## config.mk

```make
export PLATFORM = asap7
export DESIGN_NAME = lsu_ctrl
export DESIGN_NICKNAME = d
export VERILOG_FILES = /design/src/rtl/lsu_ctrl_pkg.sv /design/src/rtl/lsu_ctrl_load_ext.sv /design/src/rtl/lsu_ctrl.sv
export SDC_FILE = /design/constraint.sdc
export NUM_CORES = 1
export LEC_CHECK = 0
export ABC_CLOCK_PERIOD_IN_PS = 230
export BUFFER_PORTS_ARGS = -buffer_cell BUFx2_ASAP7_75t_R
export CORE_ASPECT_RATIO = 1.25
export CORE_MARGIN = 1
export CORE_UTILIZATION = 50
export CORNER = BC
export CTS_BUF_LIST = BUFx4_ASAP7_75t_R BUFx8_ASAP7_75t_R
export DETAILED_ROUTE_END_ITERATION = 8
export GPL_TIMING_DRIVEN = 0
export PLACE_DENSITY = 0.91
export SLEW_MARGIN = 10
export SYNTH_ARGS = -nofsm -noshare
export SYNTH_HDL_FRONTEND = slang
export SYNTH_SLANG_ARGS = --single-unit
```

## constraint.sdc

```tcl
# times in ps, capacitances in fF
create_clock -name clk -period 230 [get_ports clk]
set_input_delay 11.5 -clock clk [delete_from_list [all_inputs] [get_ports clk]]
set_output_delay 11.5 -clock clk [all_outputs]
set_load 2 [all_outputs]
```

## src/rtl/lsu_ctrl_pkg.sv

```systemverilog
// Shared encodings and decode helpers for the load/store unit.
package lsu_ctrl_pkg;

  // RV32 funct3 codes for loads and stores
  localparam logic [2:0] F3_B  = 3'b000;
  localparam logic [2:0] F3_H  = 3'b001;
  localparam logic [2:0] F3_W  = 3'b010;
  localparam logic [2:0] F3_BU = 3'b100;
  localparam logic [2:0] F3_HU = 3'b101;

  // dmem access size codes
  localparam logic [1:0] SZ_B = 2'b00;
  localparam logic [1:0] SZ_H = 2'b01;
  localparam logic [1:0] SZ_W = 2'b10;

  typedef enum logic [2:0] {
    ST_IDLE = 3'd0,
    ST_RD   = 3'd1,
    ST_WAIT = 3'd2,
    ST_WR   = 3'd3,
    ST_RESP = 3'd4
  } state_t;

  // Stores only know B/H/W; loads additionally know BU/HU.
  function automatic logic f3_illegal(input logic we, input logic [2:0] f3);
    if (we) return (f3 > F3_W);
    return (f3 == 3'b011) || (f3 == 3'b110) || (f3 == 3'b111);
  endfunction

  // Access size carried by the low two funct3 bits.
  function automatic logic [1:0] f3_size(input logic [2:0] f3);
    case (f3[1:0])
      2'b00:   return SZ_B;
      2'b01:   return SZ_H;
      default: return SZ_W;
    endcase
  endfunction

endpackage

```

## src/rtl/lsu_ctrl_load_ext.sv

```systemverilog
// Combinational load-data extension: picks the addressed byte/half/word
// (already rotated into the low lanes by dmem) and sign/zero extends it.
module lsu_ctrl_load_ext
  import lsu_ctrl_pkg::*;
(
  input  logic [2:0]  funct3,
  input  logic [31:0] r_data,
  output logic [31:0] ext_data
);

  logic signed [7:0]  byte_s;
  logic signed [15:0] half_s;

  assign byte_s = r_data[7:0];
  assign half_s = r_data[15:0];

  // Select and extend according to the load type
  always_comb begin
    ext_data = '0;
    case (funct3)
      F3_B:    ext_data = 32'(byte_s);
      F3_H:    ext_data = 32'(half_s);
      F3_W:    ext_data = r_data;
      F3_BU:   ext_data = {24'd0, r_data[7:0]};
      F3_HU:   ext_data = {16'd0, r_data[15:0]};
      default: ext_data = '0;
    endcase
  end

endmodule

```

## src/rtl/lsu_ctrl.sv

```systemverilog
// Load/store initiator for the memory stage: accepts one request, issues a
// single dmem strobe, waits for read data on loads (with optional timeout)
// and returns a one-cycle response. All dmem-side and response outputs are
// registered together with the state so they line up with it.
module lsu_ctrl
  import lsu_ctrl_pkg::*;
#(
  parameter int ADDR_W  = 32,
  parameter int TIMEOUT = 16
) (
  input  logic              clk,
  input  logic              reset,
  input  logic              req_valid,
  output logic              req_ready,
  input  logic              req_we,
  input  logic [2:0]        req_funct3,
  input  logic [ADDR_W-1:0] req_addr,
  input  logic [31:0]       req_wdata,
  output logic              resp_valid,
  output logic [31:0]       resp_data,
  output logic              resp_err,
  output logic              stall,
  output logic [ADDR_W-1:0] addr,
  output logic              r_enable,
  output logic              w_enable,
  output logic [1:0]        w_size,
  output logic [31:0]       w_data,
  input  logic              ready,
  input  logic [31:0]       r_data
);

  localparam int CNT_W = (TIMEOUT > 1) ? $clog2(TIMEOUT) : 1;
  localparam logic [CNT_W-1:0] CNT_LAST = CNT_W'((TIMEOUT > 0) ? TIMEOUT - 1 : 0);

  state_t            state, state_n;
  logic [CNT_W-1:0]  cnt, cnt_n;
  logic [2:0]        op_f3, op_f3_n;
  logic [ADDR_W-1:0] addr_n;
  logic [31:0]       w_data_n, resp_data_n, ext_data;
  logic [1:0]        w_size_n;
  logic              r_enable_n, w_enable_n, resp_valid_n, resp_err_n;
  logic              timeout_hit;

  lsu_ctrl_load_ext u_load_ext (
    .funct3   (op_f3),
    .r_data   (r_data),
    .ext_data (ext_data)
  );

  assign req_ready   = (state == ST_IDLE);
  assign stall       = (state != ST_IDLE) || (req_valid && req_ready);
  assign timeout_hit = (TIMEOUT != 0) && (cnt == CNT_LAST);

  // Next state and next values of the registered outputs
  always_comb begin
    state_n      = state;
    cnt_n        = cnt;
    op_f3_n      = op_f3;
    addr_n       = addr;
    w_data_n     = w_data;
    w_size_n     = w_size;
    r_enable_n   = 1'b0;
    w_enable_n   = 1'b0;
    resp_valid_n = 1'b0;
    resp_data_n  = '0;
    resp_err_n   = 1'b0;
    case (state)
      ST_IDLE: begin
        if (req_valid) begin
          addr_n   = req_addr;
          op_f3_n  = req_funct3;
          w_size_n = f3_size(req_funct3);
          if (req_we) w_data_n = req_wdata;
          if (f3_illegal(req_we, req_funct3)) begin
            state_n      = ST_RESP;
            resp_valid_n = 1'b1;
            resp_err_n   = 1'b1;
          end else if (req_we) begin
            state_n    = ST_WR;
            w_enable_n = 1'b1;
          end else begin
            state_n    = ST_RD;
            r_enable_n = 1'b1;
          end
        end
      end
      ST_RD: begin
        state_n = ST_WAIT;
        cnt_n   = '0;
      end
      ST_WAIT: begin
        // Data arriving on the last allowed cycle still counts as success
        if (ready) begin
          state_n      = ST_RESP;
          resp_valid_n = 1'b1;
          resp_data_n  = ext_data;
        end else if (timeout_hit) begin
          state_n      = ST_RESP;
          resp_valid_n = 1'b1;
          resp_err_n   = 1'b1;
        end else begin
          cnt_n = cnt + 1'b1;
        end
      end
      ST_WR: begin
        state_n      = ST_RESP;
        resp_valid_n = 1'b1;
      end
      ST_RESP: state_n = ST_IDLE;
      default: state_n = ST_IDLE;
    endcase
  end

  // State and wait-counter register
  always_ff @(posedge clk) begin
    if (reset) begin
      state <= ST_IDLE;
      cnt   <= '0;
    end else begin
      state <= state_n;
      cnt   <= cnt_n;
    end
  end

  // Registered dmem-side and response outputs plus latched request type
  always_ff @(posedge clk) begin
    if (reset) begin
      op_f3      <= '0;
      addr       <= '0;
      w_data     <= '0;
      w_size     <= '0;
      r_enable   <= 1'b0;
      w_enable   <= 1'b0;
      resp_valid <= 1'b0;
      resp_data  <= '0;
      resp_err   <= 1'b0;
    end else begin
      op_f3      <= op_f3_n;
      addr       <= addr_n;
      w_data     <= w_data_n;
      w_size     <= w_size_n;
      r_enable   <= r_enable_n;
      w_enable   <= w_enable_n;
      resp_valid <= resp_valid_n;
      resp_data  <= resp_data_n;
      resp_err   <= resp_err_n;
    end
  end

endmodule
```

==> reports/metrics.csv, run 1 <==
metric,value,unit
synth.yosys.warnings,1,
track_usage,12.7,%
final_common_cell,BUFx2,
wl_per_cell,1.95,um
clock-sinks,111,
finalSetupViolCount,0,
seqPwrFrac,47.1,%
routed_wl,2010,um
cts_setup_buffers,0,
initial_utilization,50.6,%
arrival,191,ps
rsz0062_at_grt,no,
ys_seq_area_share,49.4,%
critical_path_class,reg2out,
dieArea,181,sq um
avgSynthCellArea,0.129,sq um
grt_pass1_vias,6177,
fmax,4.94,GHz
synth_area,65.5,sq um
syn-instance-count,507,
cap_violations,0,
rows,47,
io_buffers,206,
slew_violations,0,
p_leak,0.0636,uW
ctsRootBufferMaster,BUFx4,
cp.required,219,ps
timing.final.crit_share,87.9,%
sw_frac_of_total,29.2,%
nets,1036,
gp_congestion,0.578,
overflow,0,
reg2regPathDepth,7,
placed_area,83.3,sq um
hold_violations,0,
drtPass1Iterations,4,
cts_tree,done,
grt_pass1_wl,2910,um
power.internal,1260,uW
fillCellCount,492,
path_cells,"INVx1, BUFx2, BUFx2, BUFx2, BUFx2",
ir_drop,8.47,mV
tightest_slew,45.3,ps
yosys.cell_types.count,25,
skew,2.67,ps
n_antenna_cell,0,
clock_latency,49,ps
io_pins,208,
holdPathStages,4,
power_frac_comb,31.9,%
relSlewSlack,85.8,%
post-route-min-period,202,ps
vias,6318,
final.setup.tns,0,ps
fp.dieW,12.2,um
syn_to_final_growth,52.6,%
hold_path.class,in2reg,
switching_power,519,uW
power_density,17800,nW/um^2
crit_top_cell,BUFx2,
core,130,sq um
cp-end-kind,output port,
clock_power_share,21.0,%
cp_max_fo,10,
status,"finished, final reports clean",
crit_slowest_cell,DFFHQNx1,
grt_max_degree,18,
clockBufferDepth,2,
drc,0,
layout_common_cells,"440 x BUFx2, 114 x INVx1, 111 x DFFHQNx1",
critical-path-top-delay-family,buffers and inverters,
cp_slowest_stage_delay,46,ps
cts-htree-levels,3,
syn_nets,611,
ys_ff_latch,111,
die_h,14.8,um
final_area,100,sq um
avgViaCountPerCell,6.13,
cts_buffers,9,
hpwl,1220,um
clk_pin_slew_worst_paths,22,ps
path_buf_inv,5,
crit_path_start_kind,register,
initialDrtViolationCount,91,
ant_nets,0,
crit_cells,5,
drive_above_1_share,67.7,%
-- power groups by stage --
stage	logic [uW]	clock network (uW)	registers [uW]
6_report	567	373	837
5_1_grt	587	390	839
4_1_cts	537	369	836
3_5_place_dp	475	0	865
3_3_place_gp	468	0	864
2_1_floorplan	341	0	862
-- cells by family (layout without fill, tap and decap cells) --
logic type / Yosys count / after routing / synth area share (%)
buffers and inverters: 152 / 582 / 12.9
AOI/OAI and AO/OA: 145 / 145 / 23.9
and+or+nand+nor: 99 / 99 / 13.8
DFF: 111 / 111 / 49.4
-- worst register-to-register path: cells and delay by family (launching register included) --
kind,cells,stage delay [ps]
AND/OR/NAND/NOR,3,59
flip-flops,1,42
buffers and inverters,3,58
AO/OA/AOI/OAI,1,25
-- per-stage QoR --
| stage | setup WS [ps] | utilization (%) | std cells | hold slack, ps | power, uW |
|---|---|---|---|---|---|
| after CTS | 26.9 | 74.8 | 988 | -15.1 | 1740 |
| after global placement | 49.3 | 64.3 | 807 | 26.6 | 1330 |
| after detailed placement | 48.4 | 64.3 | 807 | 26.6 | 1340 |
| after global routing | 20.2 | 77.2 | 1031 | 0.472 | 1820 |
| after floorplan | 63.5 | - | 507 | 14.5 | 1200 |
| final | 27.7 | 77.2 | 1031 | 1.06 | 1780 |
-- state kept, by name, indices dropped and copies added (netlist names) --
| signal | cells |
|---|---|
| resp_valid | 1 |
| cnt | 4 |
| state | 3 |
| w_data | 32 |
| resp_data | 32 |
| w_size | 1 |
| r_enable | 1 |
| resp_err | 1 |
| w_enable | 1 |
| op_f3 | 3 |
| addr | 32 |
-- path summary, 6_finish.rpt --
kind / startpoint / end / slack [ps]
max: op_f3[1] / w_size[1] / 28
min: req_valid / state[2] / 1
max reg2reg: state[2] / resp_data[7] / 40
min reg2reg: cnt[3] / cnt[3] / 44
-- cells in the mapped netlist (all sizes together) --
cell type / instances / area share (%)
OA211: 69 / 12
AOI21: 1 / 0.18
NAND2: 9 / 1.3
NOR2: 3 / 0.40
AND3: 8 / 1.2
OR3: 6 / 0.80
AOI211: 4 / 1.1
AND2: 29 / 3.9
OA21: 33 / 5.1
AND5: 1 / 0.18
INV: 114 / 7.6
OR2: 33 / 4.4
NAND3: 1 / 0.24
BUF: 38 / 5.3
OAI21: 1 / 0.18
AND4: 3 / 0.47
OAI22: 1 / 0.22
OR4: 6 / 0.93
DFFHQN: 111 / 49
AO21: 36 / 4.8
-- layer usage --
metal	vias to the layer above	routed length, um	track usage [%]
M2	3207	593	22.2
M1	2477	-	-
M4	118	244	5.97
M5	0	125	5.31
M7	-	0	0
M6	0	0	0
M3	516	1040	28.0
-- timing repair --
action                                  CTS  global route
gates resized for setup                   0             0
endpoints found under the setup margin    0             0
hold buffers                            165            43
hold endpoints to repair                108            22
-- layout make-up --
| class | instances | area (sq um) | area share [%] |
|---|---|---|---|
| Buffer | 38 | 3.44 | 3.44 |
| Clock buffer | 11 | 1.12 | 1.12 |
| Clock inverter | 5 | 0.408 | 0.408 |
| Inverter | 114 | 4.99 | 4.99 |
| Multi-Input combinational cell | 244 | 24.7 | 24.7 |
| Sequential cell | 111 | 32.4 | 32.4 |
| Tap cell | 94 | 2.74 | 2.74 |
| Timing Repair Buffer | 414 | 30.2 | 30.2 |
No activity file was read; power rests on OpenSTA's default activity.
==> run 2: changes to the inputs <==
--- a/config.mk
+++ b/config.mk
@@ -5,16 +5,15 @@
 export SDC_FILE = /design/constraint.sdc
 export NUM_CORES = 1
 export LEC_CHECK = 0
-export ABC_CLOCK_PERIOD_IN_PS = 230
 export BUFFER_PORTS_ARGS = -buffer_cell BUFx2_ASAP7_75t_R
 export CORE_ASPECT_RATIO = 1.25
 export CORE_MARGIN = 1
-export CORE_UTILIZATION = 50
+export CORE_UTILIZATION = 51
 export CORNER = BC
 export CTS_BUF_LIST = BUFx4_ASAP7_75t_R BUFx8_ASAP7_75t_R
 export DETAILED_ROUTE_END_ITERATION = 8
 export GPL_TIMING_DRIVEN = 0
-export PLACE_DENSITY = 0.91
+export PLACE_DENSITY = 0.92
 export SLEW_MARGIN = 10
 export SYNTH_ARGS = -nofsm -noshare
 export SYNTH_HDL_FRONTEND = slang
==> constraint.sdc (replaced) <==
# times in ps, capacitances in fF
create_clock -name clk -period 230 [get_ports clk]
set_input_delay 34.5 -clock clk [delete_from_list [all_inputs] [get_ports clk]]
set_output_delay 34.5 -clock clk [all_outputs]
set_load 2 [all_outputs]
==> run 2 against run 1 <==
Net effect:
- die area shrank 1.7%
- fmax shrank 9.6%
- sequential power is essentially flat
- cell area shrank 12%
- combinational power shrank 12%
- via count shrank 14%
- clock skew grew 0.56 ps
==> reports/metrics.csv, run 2 (synthesized netlist as in run 1, its figures left out) <==
metric,value,unit,change
cp.required,196,ps,-23 ps
status,"finished, final reports clean",,
final_area,87.9,sq um,-12%
min-delay-start,req_addr[22],,
clock_latency,49,ps,about the same
critical_path_class,reg2out,,
slew_violations,0,,unchanged
gp_congestion,0.565,,-2.2%
reg_top3,"addr x32, resp_data x32, w_data x32",,
reg2regPathDepth,6,,-1
placed_area,83.2,sq um,about the same
wl_per_cell,1.86,um,-4.6%
grt_pass1_wl,2390,um,-18%
timing.final.crit_share,97.3,%,+9.3 points
crit_path_start_kind,register,,
hold-worst-slack,1.87,ps,+0.805 ps
tightest_slew,45.9,ps,+0.596 ps
finalPower,1700,uW,-4.4%
cap_violations,0,,unchanged
cp_max_fo,10,,unchanged
finalSetupViolCount,0,,unchanged
drive_above_1_share,60.8,%,-6.9 points
dieArea,178,sq um,-1.7%
grt_max_degree,18,,unchanged
relSlewSlack,85.6,%,-0.19 points
vias,5413,,-14%
reg2reg_to,w_data[17],,
grt_pass1_vias,5131,,-17%
dr.max_layer_used,M5,,
ant_nets,0,,unchanged
drtPass1Iterations,4,,unchanged
fp.dieW,12.1,um,-0.83%
fmax,4.47,GHz,-9.6%
track_usage,10.3,%,-2.3 points
cts_resized,0,,unchanged
hold_violations,0,,unchanged
crit_top_cell,BUFx2,,
cts_tree,done,,
skew,3.23,ps,+0.563 ps
clockBufferDepth,2,,unchanged
dr_wl_m3,771,um,-26%
fillCellCount,555,,+13%
rows,46,,-2.1%
routed_wl,1600,um,-20%
arrival,189,ps,-2 ps
rr_startpoint,state[1],,
power_density,19300,nW/um^2,+8.8%
wl_m4,203,um,-17%
multi_input_area,24.7,sq um,unchanged
cts_buffers,9,,unchanged
ff_latch_area,32.4,sq um,unchanged
cp_slowest_stage_delay,44,ps,-2 ps
final_common_cell,BUFx2,,
crit_slowest_cell,DFFHQNx1,,
io_buffers,206,,unchanged
avgViaCountPerCell,6.27,,+2.2%
die_h,14.7,um,-0.85%
initial_utilization,52.2,%,+1.7 points
ctsRootBufferMaster,BUFx4,,
wl_m2,526,um,-11%
clock-sinks,111,,unchanged
nets,871,,-16%
initialDrtViolationCount,93,,+2.2%
clk_pin_slew_worst_paths,24,ps,+2 ps
ir_drop,6.76,mV,-20%
io_pins,208,,unchanged
crit_end,w_size[1],,
crit_start,op_f3[1],,
hold_path.class,in2reg,,
syn_to_final_growth,34.1,%,
overflow,0,,unchanged
n_antenna_cell,0,,unchanged
layout_common_cells,"274 x BUFx2, 114 x INVx1, 111 x DFFHQNx1",,
core,125,sq um,-3.2%
drc,0,,unchanged
path_cells,"INVx1, BUFx2, BUFx2, BUFx2, BUFx2",,
rrSetupSlack,49,ps,+9 ps
p_leak,0.0563,uW,-12%
cts-htree-levels,3,,unchanged
post-route-min-period,224,ps,+21.5 ps
cp-end-kind,output port,,
hpwl,1250,um,+2.1%
-- run 2: changes by cell type in the layout (fill, tap and decap cells not counted) --
cell   previous run  this run
BUFx2           440       274
INVx2             1         3
BUFx8             0         1
BUFx3             2         3
INVx5             1         0
BUFx4            11         9
-- run 2: metrics by stage --
stage / std cells / setup WS (ps) / setup TNS, ps / utilization, %
after global placement: 805 / 50.2 / 0 / 66.3
after global routing: 864 / -0.401 / -0.401 / 70.1
final: 864 / 6.28 / 0 / 70.1
after detailed placement: 805 / 48.0 / 0 / 66.3
after CTS: 830 / 3.57 / 0 / 68.1
after floorplan: 507 / 63.5 / 0 / -
-- run 2: final cells by class --
cell class,instances,area share [%]
inverters,114,5.67
repair buffers,249,20.7
multi-input cells,244,28.1
plain buffers,38,3.92
clock buffers,10,1.24
clock inverters,6,0.481
well taps,92,3.05
flip-flops and latches,111,36.8
-- run 2: how the worst min path moves through the flow --
stage | to | slack, ps | cells past startpoint
final | addr[22] | 2 | 2
after global routing | w_data[26] | -0.6 | 2
after CTS | addr[9] | 2 | 2
after detailed placement | cnt[3] | 43 | 1
after global placement | cnt[3] | 43 | 1
after floorplan | resp_data[0] | 37 | 1
-- run 2: power by group --
part	internal (uW)	switching, uW	total (uW)
sequential	814	22.2	836
clock	126	239	365
combinational	272	226	498
total	1210	487	1700
-- run 2: layer usage --
| metal | up-vias | GRT usage [%] |
|---|---|---|
| M1 | 2147 | - |
| M2 | 2763 | 19.7 |
| M3 | 391 | 20.8 |
| M4 | 112 | 5.86 |
| M5 | 0 | 4.34 |
| M6 | 0 | 0 |
| M7 | - | 0 |
-- run 2: worst max-delay path, delay by kind of cell (launching register included) --
family	cells	cell delay [ps]
flip-flops	1	44
buffers and inverters	5	94
-- run 2: repair_timing --
item | in CTS | in global routing
setup endpoints to repair | 0 | 1
setup buffers | 0 | 1
hold buffers | 9 | 33
endpoints found under the hold margin | 11 | 33
==> run 3: changes to the inputs <==
--- a/config.mk
+++ b/config.mk
@@ -5,16 +5,17 @@
 export SDC_FILE = /design/constraint.sdc
 export NUM_CORES = 1
 export LEC_CHECK = 0
+export ABC_AREA = 1
 export BUFFER_PORTS_ARGS = -buffer_cell BUFx2_ASAP7_75t_R
 export CORE_ASPECT_RATIO = 1.25
 export CORE_MARGIN = 1
-export CORE_UTILIZATION = 51
+export CORE_UTILIZATION = 53
 export CORNER = BC
 export CTS_BUF_LIST = BUFx4_ASAP7_75t_R BUFx8_ASAP7_75t_R
 export DETAILED_ROUTE_END_ITERATION = 8
 export GPL_TIMING_DRIVEN = 0
-export PLACE_DENSITY = 0.92
-export SLEW_MARGIN = 10
+export PLACE_DENSITY = 0.93
+export SLEW_MARGIN = 5
 export SYNTH_ARGS = -nofsm -noshare
 export SYNTH_HDL_FRONTEND = slang
 export SYNTH_SLANG_ARGS = --single-unit
==> constraint.sdc (replaced) <==
# times in ps, capacitances in fF
create_clock -name clk -period 225 [get_ports clk]
set_input_delay 33.75 -clock clk [delete_from_list [all_inputs] [get_ports clk]]
set_output_delay 33.75 -clock clk [all_outputs]
set_load 2 [all_outputs]
==> run 3 against run 2 <==
Net effect:
- synthesized area up 19%
- clock power up 4%
- final cell count up 13%
- critical path type unchanged
==> reports/metrics.csv, run 3 <==
metric,value,unit,change
power_frac_comb,30.1,%,+0.8 points
routed_wl,1690,um,+5.2%
fmax,4.80,GHz,
dieArea,200,sq um,+13%
initialDrtViolationCount,114,,+23%
cp.required,191,ps,-4 ps
tightest_slew,70.2,ps,+24.2 ps
drtPass1Iterations,4,,unchanged
grt_pass1_vias,5927,,+16%
p_leak,0.0598,uW,+6.2%
synthFlopType,DFFHQNx1,,
ys_seq_area_share,41.4,%,-8.0 points
synth_common_cells,"122 x INVx1, 111 x DFFHQNx1, 67 x AOI21x1",,
ys_ff_latch,111,,unchanged
clockBufferDepth,2,,unchanged
crit_path_start_kind,register,,
overflow,0,,unchanged
status,"finished, final reports clean",,
cap_violations,0,,unchanged
cp_max_fo,9,,-1
use_m2,19.8,%,+0.17 points
async_reset_ff_share,0,%,unchanged
critical_path_class,reg2out,,
synth_top_area_share,41.4,%,-8.0 points
wl_m2,548,um,+4.2%
power.internal,1160,uW,-4.1%
drc,0,,unchanged
cts_resized,0,,unchanged
syn_to_final_growth,33.0,%,
synth.yosys.warnings,1,,unchanged
ctsRootBufferMaster,BUFx4,,
timing.final.crit_share,92.6,%,
hold-worst-slack,2.05,ps,+0.182 ps
switching_power,593,uW,+22%
grt_max_degree,19,,+1
slew_violations,0,,unchanged
finalSetupViolCount,0,,unchanged
wl_per_cell,1.73,um,-6.7%
fp.dieW,12.9,um,+6.0%
seqPwrFrac,48.2,%,-1.0 points
hpwl,1240,um,-0.91%
cts_tree,done,,
skew,3.36,ps,+0.131 ps
final.setup.tns,0,ps,unchanged
rows,50,,+8.7%
syn_nets,669,,+9.5%
vias,5700,,+5.3%
wl_m4,203,um,unchanged
ir_drop,8.09,mV,+20%
grt_util_m3,21.9,%,+1.1 points
track_usage,10.4,%,+0.041 points
synthMostInstantiatedCell,INVx1,,
drive_above_1_share,43.7,%,-17 points
power_density,16900,nW/um^2,-13%
clock-sinks,111,,unchanged
yosys.cell_types.count,26,,+4.0%
post-route-min-period,208,ps,
sw_frac_of_total,33.8,%,+5.1 points
final_common_cell,BUFx2,,
hold_violations,0,,unchanged
dr_wl_m3,833,um,+8.0%
die_h,15.6,um,+6.2%
core,146,sq um,+16%
hold_path.class,in2reg,,
m4_usage,5.05,%,-0.81 points
synth_area,78.2,sq um,+19%
arrival,175,ps,-15 ps
relSlewSlack,78.1,%,-7.6 points
synthTopCellsByArea,"DFFHQNx1 41%, AOI21x1 10%, AOI211x1 7.6%",,
clock_power_share,21.7,%,+0.2 points
io_buffers,206,,unchanged
grt_pass1_wl,2750,um,+15%
clock_latency,50,ps,about the same
nets,974,,+12%
gp_congestion,0.559,,-1.1%
syn-instance-count,565,,+11%
ant_nets,0,,unchanged
layout_common_cells,"314 x BUFx2, 122 x INVx1, 111 x DFFHQNx1",,
avgSynthCellArea,0.138,sq um,+7.2%
cts_buffers,9,,unchanged
reg_top3,"addr x32, resp_data x32, w_data x32",,
initial_utilization,53.7,%,+1.4 points
n_antenna_cell,0,,unchanged
yosysTopAreaCell,DFFHQNx1,,
cts-htree-levels,3,,unchanged
cp-end-kind,output port,,
avgViaCountPerCell,5.85,,-6.6%
busiest_layer,M3,,
io_pins,208,,unchanged
clk_pin_slew_worst_paths,24,ps,about the same
rsz0062_at_grt,no,,
run 3: kinds of logic after synthesis:
family	after synthesis	synth area share (%)
xor gates and xnor gates	1	0.205
DFF	111	41.4
and+or+nand+nor	138	20.5
buffers and inverters	166	13.6
AOI/OAI and AO/OA	149	24.2
run 3: area by class of cell:
type | instances | area [sq um]
Tap cell | 100 | 2.92
Clock buffer | 9 | 0.919
Inverter | 125 | 5.51
Timing Repair Buffer | 294 | 21.4
Multi-Input combinational cell | 288 | 35.2
Buffer | 41 | 5.16
Sequential cell | 111 | 32.4
Clock inverter | 6 | 0.569
Fill cell | 637 | 41.7
run 3: repair_timing:
item	4_1_cts	5_1_grt
endpoints found under the hold margin	88	0
hold buffers	88	0
setup buffers	0	0
run 3: worst max-delay path, stage by stage (launching register included):
cell and delay [ps]:
DFFHQNx1 42, BUFx6f 17, AND3x2 22, BUFx6f 14
NAND2x1 10, BUFx2 18
run 3: per-stage QoR:
step | cell area, sq um | util (%) | power (uW) | instances | setup slack [ps]
3_3_place_gp | 96.2 | 66.0 | 1370 | 871 | 45.1
5_1_grt | 104 | 71.4 | 1800 | 974 | 10.6
6_report | 104 | 71.4 | 1750 | 974 | 16.6
2_1_floorplan | 78.2 | - | 1230 | 565 | 59.6
3_5_place_dp | 96.2 | 66.0 | 1370 | 871 | 45.4
4_1_cts | 104 | 71.4 | 1760 | 974 | 16.0
run 3: final timing paths:
kind	startpoint	endpoint	slack, ps	depth (start not counted)
setup / recovery	state[0]	stall	17	5
hold / removal	req_funct3[2]	op_f3[2]	2	3
setup reg to reg	state[2]	resp_data[18]	47	8
hold reg to reg	addr[26]	addr[26]	41	1
run 3: routing by layer:
| metal | vias to the layer above | share of wire [%] |
|---|---|---|
| M1 | 2382 | - |
| M2 | 2868 | 33 |
| M3 | 342 | 49 |
| M4 | 108 | 12 |
| M5 | 0 | 5.9 |
| M6 | 0 | 0 |
| M7 | - | 0 |
run 3: power groups by stage:
| stage | Combinational (uW) | Sequential [uW] | Clock (uW) |
|---|---|---|---|
| after global routing | 552 | 849 | 401 |
| after detailed placement | 495 | 876 | 0 |
| after floorplan | 360 | 873 | 0 |
| after global placement | 492 | 875 | 0 |
| after CTS | 530 | 846 | 383 |
| final | 528 | 846 | 380 |
